The PDK used here is IHP SG13G2 with a modified .lib file: the timing, capacitance and power values were changed, while the .lef, .gds and wire RC files are unchanged. All results below are for the modified .lib, and differ from what the original PDK gives.

===== config.mk =====
export PLATFORM = ihp-sg13g2
export DESIGN_NAME = iir_cfg_ctrl
export DESIGN_NICKNAME = d
export VERILOG_FILES = /design/src/rtl/iir_cfg_ctrl.sv
export SDC_FILE = /design/constraint.sdc
export NUM_CORES = 1
export LEC_CHECK = 0
export ABC_AREA = 1
export BUFFER_PORTS_ARGS = -buffer_cell sg13g2_buf_2
export CORE_ASPECT_RATIO = 0.75
export CORE_MARGIN = 25
export CORE_UTILIZATION = 55
export DETAILED_ROUTE_END_ITERATION = 10
export GPL_ROUTABILITY_DRIVEN = 0
export LIB_FILES = /design/modified/sg13g2_stdcell_typ_1p20V_25C.lib
export PLACE_DENSITY = 0.82
export SLEW_MARGIN = 20
export SYNTH_ARGS = -nofsm -noshare
export SYNTH_HDL_FRONTEND = slang
export SYNTH_SLANG_ARGS = --single-unit

===== constraint.sdc =====
create_clock -name clk -period 3.66 [get_ports clk]
set_clock_uncertainty 0.2 [all_clocks]
set_input_delay 0.732 -clock clk [delete_from_list [all_inputs] [get_ports clk]]
set_output_delay 0.732 -clock clk [all_outputs]
set_load 0.005 [all_outputs]

===== src/rtl/iir_cfg_ctrl.sv =====
// iir_cfg_ctrl: shadow coefficient bank and commit sequencer (drain, load, clear) in front of the opti_top IIR core
module iir_cfg_ctrl #(
    parameter int NUM_SEC   = 4,
    parameter int CW        = 16,
    parameter int DRAIN_MAX = 64
) (
    input  logic          clk,
    input  logic          rst_n,
    input  logic          cfg_wr_en,
    input  logic [4:0]    cfg_addr,
    input  logic [CW-1:0] cfg_wdata,
    input  logic          cfg_commit,
    output logic          cfg_busy,
    output logic          cfg_done,
    output logic          cfg_err,
    input  logic          s_valid_in,
    input  logic [CW-1:0] s_data_in,
    output logic          core_valid_in,
    output logic [CW-1:0] core_data_in,
    input  logic          core_valid_out,
    output logic          coef_we,
    output logic [4:0]    coef_addr,
    output logic [CW-1:0] coef_wdata,
    output logic          core_clr,
    output logic [15:0]   drop_cnt
);
    localparam int NC = NUM_SEC * 5;
    localparam int DW = $clog2(DRAIN_MAX + 1);

    typedef enum logic [1:0] {IDLE, BLOCK, LOAD, CLEAR} state_t;
    state_t state, state_nx;

    logic [CW-1:0] shadow [NC];
    logic [7:0]    inflight;
    logic [DW-1:0] drain;
    logic [4:0]    ld_idx;
    logic idle, drained, drain_end, timeout, wr_ok, wr_err, commit_err, underflow;

    assign idle       = state == IDLE;
    assign drained    = inflight == 8'd0 && !core_valid_in;
    assign drain_end  = drain == DW'(DRAIN_MAX - 1);
    assign timeout    = state == BLOCK && !drained && drain_end;
    assign wr_ok      = cfg_wr_en && idle && cfg_addr < 5'(NC);
    assign wr_err     = cfg_wr_en && !wr_ok;
    assign commit_err = cfg_commit && !idle;
    assign underflow  = core_valid_out && !core_valid_in && inflight == 8'd0;
    assign ld_idx     = state == LOAD ? coef_addr + 5'd1 : 5'd0;
    assign cfg_busy   = !idle;
    assign core_clr   = state == CLEAR;

    // state register
    always_ff @(posedge clk or negedge rst_n) begin
        if (!rst_n) state <= IDLE;
        else        state <= state_nx;
    end

    // next state: drain ends on an empty pipe or on the drain limit; the load walks coef_addr to the last index
    always_comb begin
        state_nx = state;
        case (state)
            IDLE:    state_nx = cfg_commit ? BLOCK : IDLE;
            BLOCK:   state_nx = (drained || drain_end) ? LOAD : BLOCK;
            LOAD:    state_nx = coef_addr == 5'(NC - 1) ? CLEAR : LOAD;
            default: state_nx = IDLE;
        endcase
    end

    // shadow bank: b0 of each section resets to unity, host writes land only while idle
    always_ff @(posedge clk or negedge rst_n) begin
        if (!rst_n) begin
            for (int i = 0; i < NC; i++) shadow[i] <= (i % 5 == 0) ? CW'(16'h4000) : '0;
        end else if (wr_ok) begin
            shadow[cfg_addr] <= cfg_wdata;
        end
    end

    // sample path: forward while idle, otherwise zero the stream and count drops
    always_ff @(posedge clk or negedge rst_n) begin
        if (!rst_n) begin
            core_valid_in <= 1'b0;
            core_data_in  <= '0;
            drop_cnt      <= '0;
        end else begin
            core_valid_in <= idle && s_valid_in;
            core_data_in  <= idle ? s_data_in : '0;
            if (!idle && s_valid_in && drop_cnt != 16'hFFFF) drop_cnt <= drop_cnt + 16'd1;
        end
    end

    // in-flight tracking and drain timer
    always_ff @(posedge clk or negedge rst_n) begin
        if (!rst_n) begin
            inflight <= '0;
            drain    <= '0;
        end else begin
            drain <= state == BLOCK ? drain + DW'(1) : '0;
            if (state == CLEAR) inflight <= '0;
            else if (core_valid_in && !core_valid_out) inflight <= inflight + 8'd1;
            else if (core_valid_out && !core_valid_in && inflight != 8'd0) inflight <= inflight - 8'd1;
        end
    end

    // coefficient port aligned with the LOAD cycles, plus registered done/error pulses
    always_ff @(posedge clk or negedge rst_n) begin
        if (!rst_n) begin
            coef_we    <= 1'b0;
            coef_addr  <= '0;
            coef_wdata <= '0;
            cfg_done   <= 1'b0;
            cfg_err    <= 1'b0;
        end else begin
            coef_we    <= state_nx == LOAD;
            coef_addr  <= state_nx == LOAD ? ld_idx : '0;
            coef_wdata <= state_nx == LOAD ? shadow[ld_idx] : '0;
            cfg_done   <= state == CLEAR;
            cfg_err    <= wr_err || commit_err || underflow || timeout;
        end
    end
endmodule


===== ihp-sg13g2_excerpts/config.mk =====
# From ihp-sg13g2/config.mk (excerpt)
# A value set with ?= is a default, which the design's own settings replace.
export DONT_USE_CELLS += \
sg13g2_lgcp_1 \
sg13g2_sighold \
sg13g2_slgcp_1 \
sg13g2_dfrbp_2
export MIN_ROUTING_LAYER    ?= Metal2
export MAX_ROUTING_LAYER    ?= Metal5

===== ihp-sg13g2_excerpts/tech.lef =====
# From ihp-sg13g2/lef/sg13g2_tech.lef (excerpt)
LAYER Metal2
  TYPE ROUTING ;
  DIRECTION VERTICAL ;
  PITCH 0.48 ;
  WIDTH 0.20 ;
END Metal2
LAYER Metal3
  TYPE ROUTING ;
  DIRECTION HORIZONTAL ;
  PITCH 0.42 ;
  WIDTH 0.20 ;
END Metal3
LAYER Metal4
  TYPE ROUTING ;
  DIRECTION VERTICAL ;
  PITCH 0.48 ;
  WIDTH 0.20 ;
END Metal4
LAYER Metal5
  TYPE ROUTING ;
  DIRECTION HORIZONTAL ;
  PITCH 0.42 ;
  WIDTH 0.20 ;
END Metal5
# From ihp-sg13g2/lef/sg13g2_stdcell.lef (excerpt)
SITE CoreSite
  CLASS CORE ;
  SIZE 0.48 BY 3.78 ;
END CoreSite

===== ihp-sg13g2_excerpts/setRC.tcl =====
# From ihp-sg13g2/setRC.tcl (excerpt)
# kohm/um and pF/um, for estimates until the routed wires are extracted.
set_layer_rc -layer Metal2 -resistance 2.53519E-03 -capacitance 1.69121E-04
set_layer_rc -layer Metal3 -resistance 1.54329E-03 -capacitance 1.82832E-04
set_layer_rc -layer Metal4 -resistance 6.31424E-04 -capacitance 1.66454E-04
set_layer_rc -layer Metal5 -resistance 6.84051E-04 -capacitance 8.57431E-05
set_wire_rc -signal -resistance 2.07259E-03 -capacitance 1.73072E-04
set_wire_rc -clock -resistance 2.48603E-03 -capacitance 1.44812E-04

===== ihp-sg13g2_excerpts/modified/cells.lib =====
/* Modified .lib (not the original IHP SG13G2 values) */
/* Excerpt of the modified library that the flow read. Cells: for some kinds of gate, the type with
   the most total area after synthesis (run 1). Some cells of the worst setup path after synthesis
   (run 1) are included. Some of that path's arcs have their delay table, with only the index points
   near the path's slews and loads. Further tables are examples, with their first few index points
   only. Other cells, attributes and tables are omitted. */
/* /design/modified/sg13g2_stdcell_typ_1p20V_25C.lib (modified) */
library (sg13g2_stdcell_typ_1p20V_25C) {
  delay_model : table_lookup;
  capacitive_load_unit (1,pf);
  leakage_power_unit : "1pW";
  time_unit : "1ns";
  voltage_unit : "1V";
  nom_voltage : 1.2;
  power_lut_template (POWER_7x7ds1) {
    variable_1 : input_transition_time;
    variable_2 : total_output_net_capacitance;
  }
  lu_table_template (TIMING_DELAY_7x7ds1) {
    variable_1 : input_net_transition;
    variable_2 : total_output_net_capacitance;
  }
  power_lut_template (passive_POWER_7x1ds1) {
    variable_1 : input_transition_time;
  }
  cell (sg13g2_a21o_1) {
    area : 12.7008;
    cell_leakage_power : 384.659;
    pin (X) {
      direction : "output";
      function : "((A1*A2)+B1)";
      max_capacitance : 0.3;
      timing () {
        related_pin : "A1";
        timing_sense : positive_unate;
        timing_type : combinational;
        cell_rise (TIMING_DELAY_7x7ds1) {
          index_1 ("0.0186, 0.0966, 0.174");
          index_2 ("0.001, 0.0234, 0.039");
          values ( \
            "0.125191, 0.234763, 0.302983", \
            "0.180797, 0.290561, 0.358749", \
            "0.220204, 0.331709, 0.39995" \
          );
        }
      }
    }
    pin (A1) {
      direction : "input";
      capacitance : 0.00304369;
    }
    pin (A2) {
      direction : "input";
      capacitance : 0.00314422;
    }
    pin (B1) {
      direction : "input";
      capacitance : 0.00294743;
    }
  }
  cell (sg13g2_buf_2) {
    area : 9.072;
    cell_leakage_power : 301.365;
    pin (X) {
      direction : "output";
      function : "A";
      max_capacitance : 0.6;
    }
    pin (A) {
      direction : "input";
      capacitance : 0.0024883;
    }
  }
  cell (sg13g2_buf_4) {
    area : 14.5152;
    pin (X) {
      direction : "output";
      function : "A";
      max_capacitance : 1.2;
      timing () {
        related_pin : "A";
        timing_sense : positive_unate;
        timing_type : combinational;
        cell_fall (TIMING_DELAY_7x7ds1) {
          index_1 ("0.0186, 0.0966, 0.174");
          index_2 ("0.001, 0.0936");
          values ( \
            "0.0861735, 0.174771", \
            "0.137786, 0.227776", \
            "0.171844, 0.264713" \
          );
        }
      }
    }
    pin (A) {
      direction : "input";
      capacitance : 0.00351704;
    }
  }
  cell (sg13g2_dfrbpq_1) {
    area : 48.9888;
    cell_leakage_power : 898.508;
    pin (Q) {
      direction : "output";
      function : "IQ";
      max_capacitance : 0.3;
      timing () {
        related_pin : "CLK";
        timing_sense : non_unate;
        timing_type : rising_edge;
        cell_rise (TIMING_DELAY_7x7ds1) {
          index_1 ("0.0186, 0.0966");
          index_2 ("0.001, 0.0234, 0.039");
          values ( \
            "0.218837, 0.310178, 0.370821", \
            "0.271436, 0.363583, 0.424388" \
          );
        }
      }
    }
    pin (CLK) {
      direction : "input";
      capacitance : 0.00218805;
      internal_power () {
        rise_power (passive_POWER_7x1ds1) {
          index_1 ("0.0186, 0.0966");
          values ( \
            "0.0118201, 0.0114067" \
          );
        }
      }
    }
    pin (D) {
      direction : "input";
      capacitance : 0.0011215;
    }
    pin (RESET_B) {
      direction : "input";
      capacitance : 0.00401846;
    }
    ff (IQ,IQN) {
      clear : "RESET_B'";
      clocked_on : "CLK";
      next_state : "D";
    }
  }
  cell (sg13g2_inv_1) {
    area : 5.4432;
    cell_leakage_power : 86.9444;
    pin (Y) {
      direction : "output";
      function : "!(A)";
      max_capacitance : 0.3;
      timing () {
        related_pin : "A";
        timing_sense : negative_unate;
        timing_type : combinational;
        cell_rise (TIMING_DELAY_7x7ds1) {
          index_1 ("0.0186, 0.0966, 0.174");
          index_2 ("0.001, 0.0234");
          values ( \
            "0.0180969, 0.0747093", \
            "0.0350534, 0.112094", \
            "0.0435242, 0.141706" \
          );
        }
      }
    }
    pin (A) {
      direction : "input";
      capacitance : 0.00295347;
    }
  }
  cell (sg13g2_nand2_1) {
    area : 7.2576;
    cell_leakage_power : 179.553;
    pin (Y) {
      direction : "output";
      function : "!(A*B)";
      max_capacitance : 0.3;
      timing () {
        related_pin : "A";
        timing_sense : negative_unate;
        timing_type : combinational;
        cell_fall (TIMING_DELAY_7x7ds1) {
          index_1 ("0.0186, 0.0966, 0.174, 0.3294");
          index_2 ("0.001, 0.0234, 0.039");
          values ( \
            "0.0253254, 0.104279, 0.157822", \
            "0.0444622, 0.139103, 0.193349", \
            "0.0552491, 0.169006, 0.22696", \
            "0.0700006, 0.21601, 0.283997" \
          );
        }
      }
      internal_power () {
        related_pin : "B";
        rise_power (POWER_7x7ds1) {
          index_1 ("0.0186, 0.0966");
          index_2 ("0.001, 0.0234, 0.039");
          values ( \
            "0.00118925, 0.0012792, 0.00126416", \
            "0.00109625, 0.00119621, 0.00119938" \
          );
        }
      }
    }
    pin (A) {
      direction : "input";
      capacitance : 0.00242418;
    }
    pin (B) {
      direction : "input";
      capacitance : 0.00250162;
    }
  }
  cell (sg13g2_nor2_1) {
    area : 7.2576;
    cell_leakage_power : 145.945;
    pin (Y) {
      direction : "output";
      function : "!(A+B)";
      max_capacitance : 0.3;
      timing () {
        related_pin : "A";
        timing_sense : negative_unate;
        timing_type : combinational;
        cell_rise (TIMING_DELAY_7x7ds1) {
          index_1 ("0.0186, 0.0966, 0.174");
          index_2 ("0.001, 0.0234");
          values ( \
            "0.0478206, 0.197125", \
            "0.0747961, 0.232606", \
            "0.0894535, 0.263563" \
          );
        }
      }
    }
    pin (A) {
      direction : "input";
      capacitance : 0.00240214;
    }
    pin (B) {
      direction : "input";
      capacitance : 0.00230606;
    }
  }
  cell (sg13g2_o21ai_1) {
    area : 9.072;
    cell_leakage_power : 192.493;
    pin (Y) {
      direction : "output";
      function : "!((A1+A2)*B1)";
      max_capacitance : 0.3;
      timing () {
        related_pin : "A2";
        timing_sense : negative_unate;
        timing_type : combinational;
        cell_rise (TIMING_DELAY_7x7ds1) {
          index_1 ("0.0186, 0.0966");
          index_2 ("0.001, 0.0234");
          values ( \
            "0.0836318, 0.309401", \
            "0.125693, 0.360349" \
          );
        }
      }
      internal_power () {
        related_pin : "B1";
        rise_power (POWER_7x7ds1) {
          index_1 ("0.0186, 0.0966, 0.174");
          index_2 ("0.001, 0.0234, 0.039");
          values ( \
            "0.00134639, 0.00175468, 0.00174862", \
            "0.00122446, 0.00156704, 0.00159802", \
            "0.00134234, 0.00145203, 0.00156044" \
          );
        }
      }
    }
    pin (A1) {
      direction : "input";
      capacitance : 0.00262981;
    }
    pin (A2) {
      direction : "input";
      capacitance : 0.00260567;
    }
    pin (B1) {
      direction : "input";
      capacitance : 0.00250351;
    }
  }
  cell (sg13g2_or2_1) {
    area : 9.072;
    cell_leakage_power : 229.79;
    pin (X) {
      direction : "output";
      function : "(A+B)";
      max_capacitance : 0.3;
      timing () {
        related_pin : "A";
        timing_sense : positive_unate;
        timing_type : combinational;
        cell_rise (TIMING_DELAY_7x7ds1) {
          index_1 ("0.0186, 0.0966");
          index_2 ("0.001, 0.0234, 0.039");
          values ( \
            "0.0552394, 0.119894, 0.162459", \
            "0.0916598, 0.156827, 0.199444" \
          );
        }
      }
    }
    pin (A) {
      direction : "input";
      capacitance : 0.00278969;
    }
    pin (B) {
      direction : "input";
      capacitance : 0.00259575;
    }
  }
  cell (sg13g2_xnor2_1) {
    area : 14.5152;
    cell_leakage_power : 272.674;
    pin (Y) {
      direction : "output";
      function : "!(A^B)";
      max_capacitance : 0.3;
      timing () {
        related_pin : "A";
        timing_sense : non_unate;
        timing_type : combinational;
        cell_rise (TIMING_DELAY_7x7ds1) {
          index_1 ("0.0186, 0.0966, 0.174");
          index_2 ("0.001, 0.0234");
          values ( \
            "0.056028, 0.192007", \
            "0.0843959, 0.22514", \
            "0.102019, 0.253758" \
          );
        }
      }
    }
    pin (A) {
      direction : "input";
      capacitance : 0.00590288;
    }
    pin (B) {
      direction : "input";
      capacitance : 0.00534273;
    }
  }
}

The following results are with the modified .lib, not the original.
# [Word level (Yosys, flattened, before mapping)]
# Index checks and enable logic that the tools add are counted.
# W data, S select, Z words.
[classes] n_addsub=5 n_mul=0 div_mod_pow=0 magnitude_cmp=4 eq_ne=7 shifts=0 n_mux=18 bitwise=2 reduce_logical=28
[ops] cell="$bwmux W320" n=1
[ops] cell="$bmux W16 S5" n=1
[ops] cell="$demux W16 S5" n=1
[ops] cell="$mux W16" n=5
[ops] cell="$mux W8" n=3
[ops] cell="$add A16 B1 Y16 const B" n=1
[ops] cell="$ne A16 B16 Y1 const B" n=1
[ops] cell="$logic_and A1 B1 Y1" n=15
[ops] cell="$ge A6 B6 Y1 const B" n=2
[ops] cell="$not A5 Y6" n=2
[ops] cell="$mux W5" n=2
[ops] cell="$add A8 B1 Y8 const B" n=1
[ops] cell="$logic_not A8 Y1" n=1
[ops] cell="$reduce_bool A8 Y1" n=1
[ops] cell="$sub A8 B1 Y8 const B" n=1
[ops] cell="$add A7 B1 Y7 const B" n=1
[ops] cell="$eq A7 B6 Y1 const B" n=1
[ops] cell="$mux W7" n=1
[ops] cell="$eq A2 B2 Y1 const B" n=3
[ops] cell="$lt A6 B1 Y1 const B" n=1
[ops] cell="$pmux W2 S3" n=1
[ops] cell="$add A5 B1 Y5 const B" n=1
[ops] cell="$eq A5 B5 Y1 const B" n=1
[ops] cell="$logic_not A1 Y1" n=5
[ops] cell="7 further kinds" n=11
[totals] reg_bits=394 latchBits=0 mem_bits_rw=0 mem_bits_ro=0 in_bits=43 output_inout_bits=59 wordCells=95 mem_count=0

# [Logic depth before layout (Yosys ltp)]
# Gate-level depths: netlist (run 1).
[logic_depth] depth_word=8 mapped_depth=17 mapped_depth_nobuf=16

# [Worst setup path before layout (run 1)]
# Ideal clock, no wire load.
[synth_timing] path_type="input to register" start="in cfg_addr[2]" end="reg shadow[272] in the netlist's numbering" setup_ns=0.190 arrival_time_ns=1.633 required_time_ns=3.270 setup_slack_ns=1.636 stages=12 n_path_buf=3 path_cell_list="buf_1 -> o21ai_1 -> nand2_1 -> inv_1 -> nand2_1 -> inv_1 -> nand2_1 -> inv_1 -> nand2_1 -> buf_4 -> buf_2 -> o21ai_1"
[synth_between] elab_chain_cells=6 word_cells_on_any_way=9 classes_between="3 x order compare; 3 x mux; 1 x bitwise; 2 x reduce/logical"
[synth_lines] element="start: declaration" line="10" text="input logic [4:0] cfg_addr,"
[synth_lines] element="$not A5 Y6 (not written as such)" line="73" text="shadow[cfg_addr] <= cfg_wdata;"
[synth_lines] element="$ge A6 B6 Y1 (not written as such) / $lt A6 B1 Y1 (equally long branches)" line="73"
[synth_lines] element="$logic_and A1 B1 Y1 (not written as such)" line="73"
[synth_lines] element="$mux W16 (not written as such)" line="73"
[synth_lines] element="$demux W16 S5" line="73"
[synth_lines] element="$bwmux W320" line="73"
[synth_lines] element="end signal: indexed assignment" line="73"
[synth_lines] element="end: declaration" line="33" text="logic [CW-1:0] shadow [NC];"
# Parallel ways exist; a longest one is shown, timed or not.
# A chain may end at the register's enable or synchronous reset.

# [Worst setup path in the final report (run 1)]
[layout_timing] start="reg state[0]" end="reg coef_wdata[10]"
[layout_between] elab_chain_cells=7 word_cells_on_any_way=11 classes_between="3 x eq/ne; 6 x mux; 1 x bitwise; 1 x reduce/logical"
[layout_lines] element="start: declaration" line="31" text="state_t state, state_nx;"
[layout_lines] element="start signal: assignment" line="54" text="else state <= state_nx;"
[layout_lines] element="$eq A2 B2 Y1" line="47, 60"
[layout_lines] element="$mux W5" line="47" text="assign ld_idx = state == LOAD ? coef_addr + 5'd1 : 5'd0;"
[layout_lines] element="$not A5 Y6 (not written as such)" line="114" text="coef_wdata <= state_nx == LOAD ? shadow[ld_idx] : '0;"
[layout_lines] element="$bmux W16 S5" line="114"
[layout_lines] element="$mux W16 (not written as such) (2 in series)" line="114"
[layout_lines] element="$mux W16 (*)" line="114"
[layout_lines] element="end signal: assignment" line="114"
[layout_lines] element="end: declaration" line="23" text="output logic [CW-1:0] coef_wdata,"
# Mark *: on every way between the ends. The rest lies on a longest branch, timed or not. The select of a mux whose other input is x is not followed.

# [Use of the excerpt's cells after synthesis (run 1)]
[synth_cell_usage] cell_type="dfrbpq_1" n=394 area_um2=19301.6
[synth_cell_usage] cell_type="nand2_1" n=574 area_um2=4165.9
[synth_cell_usage] cell_type="o21ai_1" n=364 area_um2=3302.2
[synth_cell_usage] cell_type="buf_2" n=107 area_um2=970.7
[synth_cell_usage] cell_type="inv_1" n=127 area_um2=691.3
[synth_cell_usage] cell_type="buf_4" n=33 area_um2=479.0
[synth_cell_usage] cell_type="nor2_1" n=32 area_um2=232.2
[synth_cell_usage] cell_type="xnor2_1" n=10 area_um2=145.2
[synth_cell_usage] cell_type="a21o_1" n=1 area_um2=12.7
[synth_cell_usage] cell_type="or2_1" n=1 area_um2=9.1
[synth_cell_usage] cell_type="other types (15)" n=676 area_um2=6261.5
[synth_cell_usage] cell_type="all cells" n=2319 area_um2=35571.3

# [Slew, load and delay along the worst setup path after synthesis (run 1)]
# Ideal clock, no wire load.
[synth_path_start] path_type="input to register" input_arrival_ns=0.7320
[synth_arcs] cell_type="buf_1" pins="A -> X" edge_in_out="fall -> fall" input_slew_ns=0.0000 fanout=5 load_cap_pF=0.0127 cell_delay_ns=0.1013 out_arrival_ns=0.8333
[synth_arcs] cell_type="o21ai_1" pins="A1 -> Y" edge_in_out="fall -> rise" input_slew_ns=0.0662 fanout=1 load_cap_pF=0.0025 cell_delay_ns=0.1353 out_arrival_ns=0.9686
[synth_arcs] cell_type="nand2_1" pins="A -> Y" edge_in_out="rise -> fall" input_slew_ns=0.0972 fanout=2 load_cap_pF=0.0053 cell_delay_ns=0.0627 out_arrival_ns=1.0313
[synth_arcs] cell_type="inv_1" pins="A -> Y" edge_in_out="fall -> rise" input_slew_ns=0.0470 fanout=3 load_cap_pF=0.0074 cell_delay_ns=0.0424 out_arrival_ns=1.0738
[synth_arcs] cell_type="nand2_1" pins="A -> Y" edge_in_out="rise -> fall" input_slew_ns=0.0378 fanout=1 load_cap_pF=0.0029 cell_delay_ns=0.0371 out_arrival_ns=1.1108
[synth_arcs] cell_type="inv_1" pins="A -> Y" edge_in_out="fall -> rise" input_slew_ns=0.0276 fanout=2 load_cap_pF=0.0049 cell_delay_ns=0.0304 out_arrival_ns=1.1412
[synth_arcs] cell_type="nand2_1" pins="A -> Y" edge_in_out="rise -> fall" input_slew_ns=0.0263 fanout=1 load_cap_pF=0.0029 cell_delay_ns=0.0340 out_arrival_ns=1.1752
[synth_arcs] cell_type="inv_1" pins="A -> Y" edge_in_out="fall -> rise" input_slew_ns=0.0258 fanout=5 load_cap_pF=0.0123 cell_delay_ns=0.0492 out_arrival_ns=1.2244
[synth_arcs] cell_type="nand2_1" pins="A -> Y" edge_in_out="rise -> fall" input_slew_ns=0.0513 fanout=1 load_cap_pF=0.0034 cell_delay_ns=0.0424 out_arrival_ns=1.2668
[synth_arcs] cell_type="buf_4" pins="A -> X" edge_in_out="fall -> fall" input_slew_ns=0.0445 fanout=5 load_cap_pF=0.0130 cell_delay_ns=0.1149 out_arrival_ns=1.3817
[synth_arcs] cell_type="buf_2" pins="A -> X" edge_in_out="fall -> fall" input_slew_ns=0.0359 fanout=10 load_cap_pF=0.0246 cell_delay_ns=0.1393 out_arrival_ns=1.5210
[synth_arcs] cell_type="o21ai_1" pins="A2 -> Y" edge_in_out="fall -> rise" input_slew_ns=0.0693 fanout=1 load_cap_pF=0.0011 cell_delay_ns=0.1122 out_arrival_ns=1.6332
[synth_capture] arrival_time_ns=1.6332 required_time_ns=3.2697 setup_slack_ns=1.6365

The following results are with the modified .lib, not the original.
==> metrics.txt, run 1 <==
status completed; Most used DFF post-synth dfrbpq_1; initial antenna violation count 0; # fillers between 3000 and 4000; Unique masters post-synth 25; Critical Path Start state[0]; clk slew on worst S/H paths 30 ps; critical path class reg -> reg; Worst Hold Class reg -> reg; initial drt markers 1115; post-synthesis sequential area ratio 54.3%; most frequent cells in the layout nand2_1 (574), dfrbpq_1 (394), o21ai_1 (364); via count 16700; I/O Pins 102; area of the die 0.0929 mm^2; number of global-route vias before repair 16400; Detailed Place HPWL roughly 58000 um; DIE HEIGHT 270 um; Yosys Warn Count 1; VDD IR max around 9.6 mV; fin crit period 3050 ps; H-tree depth 3; final setup violation count 0; Antenna Diode Count 0; Syn Nets 2362; Worst setup SP type flip-flop; first-pass GRT wire length 116000 um; largest net degree at the start of global routing 9; Vias/cell 6.47; worst reg2reg path startpoint state[0]; RSZ-0062 raised after global routing false; dpl cells around 2500; fmax 328 MHz; Storage cell area 0.0193 mm^2; Place WS around 740 ps; detailed-route wire length around 76000 um; non-filler instance count after layout 2579; Worst Path Max Fanout 8; final worst slack roughly 610 ps; hold_buf cts 0; Synth Register Bits 394; CTS resizes 0; Leak 3000 nW; max cap viols 0; mapped cell area approximately 0.036 mm^2; # nets final 2617; pwr dens ~280 mW/mm^2; Port Buf Inserts a little over 100; Slew Viols, Final 0; sum of negative setup slack 0 ps; WP data arrival 3100 ps; worst skew pair latency ~420 ps; R2R depth 16; Inserted Clock Buffers between 50 and 60; multi-input logic area 0.0135 mm^2; crit path to coef_wdata[10]; drt wl/cell about 29 um; Synth Instances 2319; Sink Count 394; most common cell after layout, fill and taps aside nand2_1; R2R Path End coef_wdata[10]; Power, Total 11.0 mW; starting density of the core 56.4%; CP required 3710 ps; Tcrit/Tclk final 83.2%; Core Region approximately 0.063 mm^2; FF-to-FF setup slack slightly above 600 ps; final-report hold violation count 0; buffer count from post-CTS setup fixing 0; max-fanout violation count 0; # Taps 0; # DRC 0; post-route ant nets 0; Max transition margin 72.2%; clock buffer depth 3; worst-margin pin slew ~700 ps; root buffer cell buf_16; CTS tree built; mean cell area of the mapped netlist ~15 um^2; share of cells above drive strength 1 7.83%; final global-route overflow total 0; num rows 57; Layout area overhead 11.3%; overall routing resource usage 10.5%; First-pass DRT Iterations 4; CP Capture Type flip-flop; Die Span X between 300 and 400 um
## cells by family after synthesis
group / synth area share [%]
DFF: 54.3
AOI/OAI and AO/OA: 9.34
and+or+nand+nor: 27.8
xor gates and xnor gates: 0.735
buffers and inverters: 7.83
## worst min-delay path by stage
stage	start	cells after the start	to
global route	shadow[156]	2	shadow[156]
CTS	shadow[306]	2	shadow[306]
finish	shadow[16]	2	shadow[16]
detailed placement	drain[0]	1	drain[0]
floorplan	drain[0]	1	drain[0]
global placement	drain[0]	1	drain[0]
## synthesized netlist by cell type (8+ instances only)
library cell	number	share of area, %
nand2_1	574	12
dfrbpq_1	394	54
o21ai_1	364	9.3
nand2b_1	326	8.3
nand3_1	227	5.8
inv_1	127	1.9
buf_2	107	2.7
buf_1	61	1.2
buf_4	33	1.3
nor2_1	32	0.65
nand2_2	21	0.64
xnor2_1	10	0.41
xor2_1	8	0.33
## registers in the layout, summed over array words and instances (netlist names)
| register | cells |
|---|---|
| state | 2 |
| drain | 7 |
| coef_addr | 5 |
| core_valid_in | 1 |
| drop_cnt | 16 |
| coef_wdata | 16 |
| shadow | 320 |
| cfg_done | 1 |
| cfg_err | 1 |
| inflight | 8 |
| core_data_in | 16 |
| coef_we | 1 |
## power breakdown
group	switching (mW)	internal, mW
logic	0.573	0.324
registers	0.176	7.01
clock network	1.17	1.72
total	1.92	9.05
## metrics by stage
| stage | utilization, % | instance area [um^2] | hold WS (ps) |
|---|---|---|---|
| global route | 62.8 | 39600 | 193 |
| detailed placement | 58.1 | 36600 | 153 |
| global placement | 58.1 | 36600 | 149 |
| floorplan | - | 35600 | 131 |
| CTS | 62.8 | 39600 | 180 |
| finish | 62.8 | 39600 | 179 |
## final cells by class
type | instances | share of cell area, %
clock buffer | 65 | 7.45
clock inverter | 1 | 0.0275
inverter | 129 | 1.78
multi-input combinational | 1588 | 34.1
sequential | 394 | 48.8
timing repair buffer | 402 | 7.93
## worst max-delay path, stage by stage (launching register included)
cell and delay, ps:
dfrbpq_1 260, inv_1 40, nand2_1 80, nor2_1 560, inv_1 450, buf_1 300, buf_1 240, nand2b_1 70
nand3_1 60, nand2_1 50, inv_1 30, o21ai_1 270, nand2b_1 140, nand2_1 40, nand2_1 30, nand2_1 40
inv_1 20
## per-layer routing
layer	track usage (%)	vias up	wire length (um)
Metal5	0	-	77
Metal4	0.353	12	4130
Metal3	17.4	611	34700
Metal2	24.9	7833	37000
Metal1	-	8218	-
(Power assumes the default switching activity.)
==> run 2: changes to the inputs <==
--- a/config.mk
+++ b/config.mk
@@ -5,7 +5,7 @@
 export SDC_FILE = /design/constraint.sdc
 export NUM_CORES = 1
 export LEC_CHECK = 0
-export ABC_AREA = 1
+export ABC_AREA = 0
 export BUFFER_PORTS_ARGS = -buffer_cell sg13g2_buf_2
 export CORE_ASPECT_RATIO = 0.75
 export CORE_MARGIN = 25
@@ -13,7 +13,7 @@
 export DETAILED_ROUTE_END_ITERATION = 10
 export GPL_ROUTABILITY_DRIVEN = 0
 export LIB_FILES = /design/modified/sg13g2_stdcell_typ_1p20V_25C.lib
-export PLACE_DENSITY = 0.82
+export PLACE_DENSITY = 0.86
 export SLEW_MARGIN = 20
 export SYNTH_ARGS = -nofsm -noshare
 export SYNTH_HDL_FRONTEND = slang
==> constraint.sdc (replaced) <==
create_clock -name clk -period 2.7 [get_ports clk]
set_clock_uncertainty 0.2 [all_clocks]
set_input_delay 0.54 -clock clk [delete_from_list [all_inputs] [get_ports clk]]
set_output_delay 0.54 -clock clk [all_outputs]
set_load 0.005 [all_outputs]
The following results are with the modified .lib, not the original.
==> metrics.txt, run 2 <==
status completed; CP required 2600 ps; mapped cell area 0.0352 mm^2; Tcrit/Tclk final 96.2%; via count 13500; worst skew pair latency 400 ps; VDD IR max 6.43 mV; Die Span X between 300 and 400 um; Metal2 track demand over resource 23.5%; Worst Hold Class in -> reg; net switching power 2.41 mW; area of the die 0.0920 mm^2; Internal 12.3 mW; drt wl/cell 37.6 um; Port Buf Inserts 101; Antenna Diode Count 0; clock power share between 20% and 30%; root buffer cell buf_16; non-filler instance count after layout 1858; # DRC 0; most numerous cell in the Yosys netlist dfrbpq_1; max-fanout violation count 0; Worst Path Max Fanout 8; final-report hold violation count 0; pwr dens 383 mW/mm^2; Synth top cells by count dfrbpq_1 (394), mux2_1 (284), o21ai_1 (132), nand2_1 (94), nand2b_1 (66); placed cell area 0.0354 mm^2; Synth Register Bits 394; Yosys Warn Count 1; # Taps 0; dpl cells 1787; post-route ant nets 0; First-pass DRT Iterations 7; Comb power frac 7.2%; Sw Share approximately 16%; Slew Viols, Final 0; Syn Nets about 1700; most common cell after layout, fill and taps aside dfrbpq_1; mean cell area of the mapped netlist ~22 um^2; Detailed Place HPWL 51700 um; Max transition margin 80.9%; first-pass GRT wire length ~110000 um; Biggest register shadow; design area 0.0384 mm^2; max cap viols 0; initial antenna violation count 0; Core Region around 0.063 mm^2; overall routing resource usage under 10%; max reg flops 320; # nets final approximately 1900; number of global-route vias before repair between 10000 and 15000; Crit path buffers/inverters 1; post-synthesis sequential area ratio 54.9%; most frequent cells in the layout dfrbpq_1 (392), mux2_1 (284), buf_1 (216); clk slew on worst S/H paths 30 ps; detailed-route wire length between 60000 and 70000 um; largest net degree at the start of global routing 9; cell mode on critical path a221oi_1; CP max stage delay 310 ps; Vias/cell 7.25; area share of the largest cell type after synthesis 54.9%; gr busiest metal Metal2; num rows 57; Metal3 usage 15.9%; final global-route overflow total 0; fin crit period roughly 2600 ps; fmax 385 MHz; worst-margin pin slew roughly 480 ps; area leader, netlist dfrbpq_1; final hold slack 142 ps; RSZ-0062 raised after global routing true; CP max-delay cell dfrbpq_1; initial drt markers 956; Layout area overhead 9.24%; H-tree depth 3; critical path's top delay family compound AO/OA/AOI/OAI gates; Sink Count 394; starting density of the core 56.0%; grt Metal4 use 0.331%; CP Capture Type flip-flop; Most used DFF post-synth dfrbpq_1; crit path cell chain nand2b_2 > buf_2 > nor3_2 > a221oi_1 > a21o_1 > a221oi_1 > a221oi_1; Leak 3100 nW; I/O Pins 102; critical path class reg -> reg; share of cells above drive strength 1 12.8%; Area contributors post-synth dfrbpq_1 (55%), mux2_1 (15%), buf_8 (3.6%); clock buffer depth 3; DIE HEIGHT 269 um; Worst setup SP type flip-flop; Inserted Clock Buffers a little under 60; sum of negative setup slack 0 ps; Seq pwr share 66.3%; final setup violation count 0; CTS tree built; Unique masters post-synth 38; Synth Instances 1610; WP data arrival 2500 ps
## run 2: changes by cell type after synthesis, sizes merged, moves of 14 or more
| cell | delta |
|---|---|
| nand2 | -498 |
| mux2 | +284 |
| nand2b | -259 |
| o21ai | -232 |
| nand3 | -185 |
| inv | -73 |
| a221oi | +51 |
| nor3 | +34 |
| and2 | +32 |
| mux4 | +31 |
| nor2 | +26 |
| buf | -22 |
| a21oi | +19 |
| or3 | +14 |
## run 2: layout make-up
class / instances / area, um^2
timing repair buffer: 368 / 3070
clock inverter: 1 / 10.9
inverter: 56 / 307
clock buffer: 65 / 2950
sequential: 394 / 19300
fill: 2801 / 24300
multi-input combinational: 974 / 12800
## run 2: path summary, 6_finish.rpt
| check | startpoint | to | slack [ps] | cells past startpoint |
|---|---|---|---|---|
| setup / recovery | state[0] | coef_wdata[5] | 100 | 7 |
| hold / removal | s_data_in[2] | core_data_in[2] | 140 | 2 |
| hold reg to reg | shadow[78] | shadow[78] | 190 | 2 |
| min in group asynchronous | rst_n | shadow[12] | 420 | 2 |
| setup reg to reg | state[0] | coef_wdata[5] | 100 | 7 |
| max in group asynchronous | rst_n | coef_wdata[14] | 1030 | 4 |
## run 2: what timing repair did
item,in CTS,in global routing
pin swaps,0,4
gates cloned,0,0
setup buffers,0,5
hold buffers,0,0
resized for setup,1,12
setup endpoints to repair,1,11
## run 2: cell families (layout without fill, tap and decap cells)
logic type / Yosys count / after routing / synth area share, %
AOI/OAI and AO/OA: 212 / 212 / 6.35
xor gates and xnor gates: 31 / 31 / 1.28
buffers and inverters: 242 / 490 / 8.79
DFF: 394 / 394 / 54.9
muxes: 315 / 315 / 18.0
and+or+nand+nor: 416 / 416 / 10.7
## run 2: power by group through the flow
stage               combinational (mW)  clock (mW)  sequential, mW
floorplan                        0.793           0            9.71
global placement                 0.965           0            9.81
finish                            1.05        3.90            9.76
detailed placement                1.02           0            9.84
global route                      1.17        4.08            9.81
CTS                               1.05        3.88            9.76
## run 2: per-layer routing
metal | routed length, um | up-vias
Metal1 | - | 6442
Metal2 | 35500 | 6498
Metal3 | 31200 | 525
Metal4 | 3050 | 8
Metal5 | 31 | -
## run 2: through the flow
stage | util [%] | power, mW | setup WS (ps)
finish | 61.2 | 14.7 | 103
CTS | 61.1 | 14.7 | 5.96
global placement | 56.4 | 10.8 | 98.5
global route | 61.2 | 15.1 | -13.1
floorplan | - | 10.5 | 507
detailed placement | 56.4 | 10.9 | 42.0
==> run 3: changes to the inputs <==
--- a/config.mk
+++ b/config.mk
@@ -14,6 +14,7 @@
 export GPL_ROUTABILITY_DRIVEN = 0
 export LIB_FILES = /design/modified/sg13g2_stdcell_typ_1p20V_25C.lib
 export PLACE_DENSITY = 0.86
+export RECOVER_POWER = 50
 export SLEW_MARGIN = 20
 export SYNTH_ARGS = -nofsm -noshare
 export SYNTH_HDL_FRONTEND = slang
The following results are with the modified .lib, not the original.
==> metrics.txt, run 3 (synthesis gave the netlist of run 2 again) <==
final hold slack roughly 150 ps; # DRC 0; detailed-route wire length 69700 um; cell mode on critical path a221oi_1; design area roughly 0.038 mm^2; worst skew pair latency ~400 ps; largest net degree at the start of global routing 9; RSZ-0062 raised after global routing true; final global-route overflow total 0; clock buffer depth 3; H-tree depth 3; drt wl/cell between 30 and 40 um; Port Buf Inserts 101; final-report hold violation count 0; max cap viols 0; clk slew on worst S/H paths 30 ps; CTS tree built; max-fanout violation count 0; Tcrit/Tclk final 96.8%; overall routing resource usage approximately 9.7%; Core Region 0.0628 mm^2; multi-input logic area 0.0128 mm^2; final worst slack 85.8 ps; initial drt markers 978; Sink Count 394; CP Capture Type flip-flop; share of cells above drive strength 1 between 10% and 20%; Storage cell area a little under 0.02 mm^2; Worst setup SP type flip-flop; status completed; first-pass GRT wire length 106000 um; num rows 57; Leak 3110 nW; # nets final ~1900; Worst Path Max Fanout 8; fin crit period approximately 2600 ps; fin util 61.1%; final setup violation count 0; Die Span X 342 um; root buffer cell buf_16; # fillers 2807; Slew Viols, Final 0; via count 13500; DIE HEIGHT 269 um; most frequent cells in the layout dfrbpq_1 (392), mux2_1 (284), buf_1 (222); fmax ~380 MHz; worst hold path cell count 2; crit path cell chain nand2b_2 > buf_2 > nor3_2 > a221oi_1 > a21o_1 > a221oi_1 > a221oi_1; post-route ant nets 0; Layout area overhead 9.09%; Antenna Diode Count 0; VDD IR max 6.46 mV; CP max-delay cell a221oi_1; First-pass DRT Iterations 5; CP required 2580 ps; worst-margin pin slew 474 ps; Biggest register shadow; Inserted Clock Buffers 59; I/O Pins ~100; most common cell after layout, fill and taps aside dfrbpq_1; CP max stage delay 330 ps; WP data arrival 2500 ps; area of the die 0.0920 mm^2; placed cell area 0.0354 mm^2; initial antenna violation count 0; # Taps 0; number of global-route vias before repair 14000; max reg flops 320; pwr dens between 300 and 400 mW/mm^2; starting density of the core between 50% and 60%; Max transition margin 81.1%; Worst Hold Class in -> reg; critical path class reg -> reg; R2R depth 7; Vias/cell 7.26; Place WS 42.0 ps; Detailed Place HPWL about 52000 um
-- run 3: changes by cell type in the layout (fill, tap and decap cells not counted) --
cell   before  now
buf_1     216  222
buf_8       5    2
buf_2     138  135
-- run 3: through the flow --
| stage | instances | setup TNS (ps) | total power [mW] |
|---|---|---|---|
| floorplan | 1610 | 0 | 10.5 |
| global placement | 1787 | 0 | 10.8 |
| detailed placement | 1787 | 0 | 10.9 |
| CTS | 1853 | 0 | 14.7 |
| global route | 1858 | -13.1 | 15.1 |
| finish | 1858 | 0 | 14.7 |
-- run 3: final timing paths --
check	end	slack, ps	startpoint
worst max-delay path	coef_wdata[13]	90	state[0]
max in group asynchronous	shadow[90]	780	rst_n
worst min register to register	shadow[78]	190	shadow[78]
worst max register to register	coef_wdata[13]	90	state[0]
worst min-delay path	core_data_in[2]	150	s_data_in[2]
min in group asynchronous	drop_cnt[15]	640	rst_n
-- run 3: cell type report --
| cell class | count | share of cell area, % |
|---|---|---|
| Inverter | 56 | 0.799 |
| Sequential cell | 394 | 50.3 |
| Timing Repair Buffer | 368 | 7.85 |
| Multi-Input combinational cell | 974 | 33.3 |
| Clock buffer | 65 | 7.68 |
| Clock inverter | 1 | 0.0284 |
-- run 3: per-layer routing --
layer / routed length, um / GRT usage, % / up-vias
Metal1: - / - / 6441
Metal2: 35300 / 23.5 / 6485
Metal3: 31100 / 15.9 / 536
Metal4: 3150 / 0.331 / 18
Metal5: 192 / 0 / -
-- run 3: power by group --
part,internal (mW),switching (mW)
Sequential,9.47,0.293
Clock,2.33,1.56
Combinational,0.502,0.546
Total,12.3,2.40
-- run 3: worst max-delay path: cells and delay by family (launching register included) --
family,cells,cell delay [ps]
AOI/OAI and AO/OA,4,1160
buffers and inverters,1,200
DFF,1,310
and+or+nand+nor,2,430
-- run 3: timing repair --
item | in CTS | in global routing
setup buffers | 0 | 5
hold buffers | 0 | 0
cloned | 0 | 0
setup endpoints to repair | 1 | 11
pin swaps | 0 | 4
resized for setup | 1 | 12
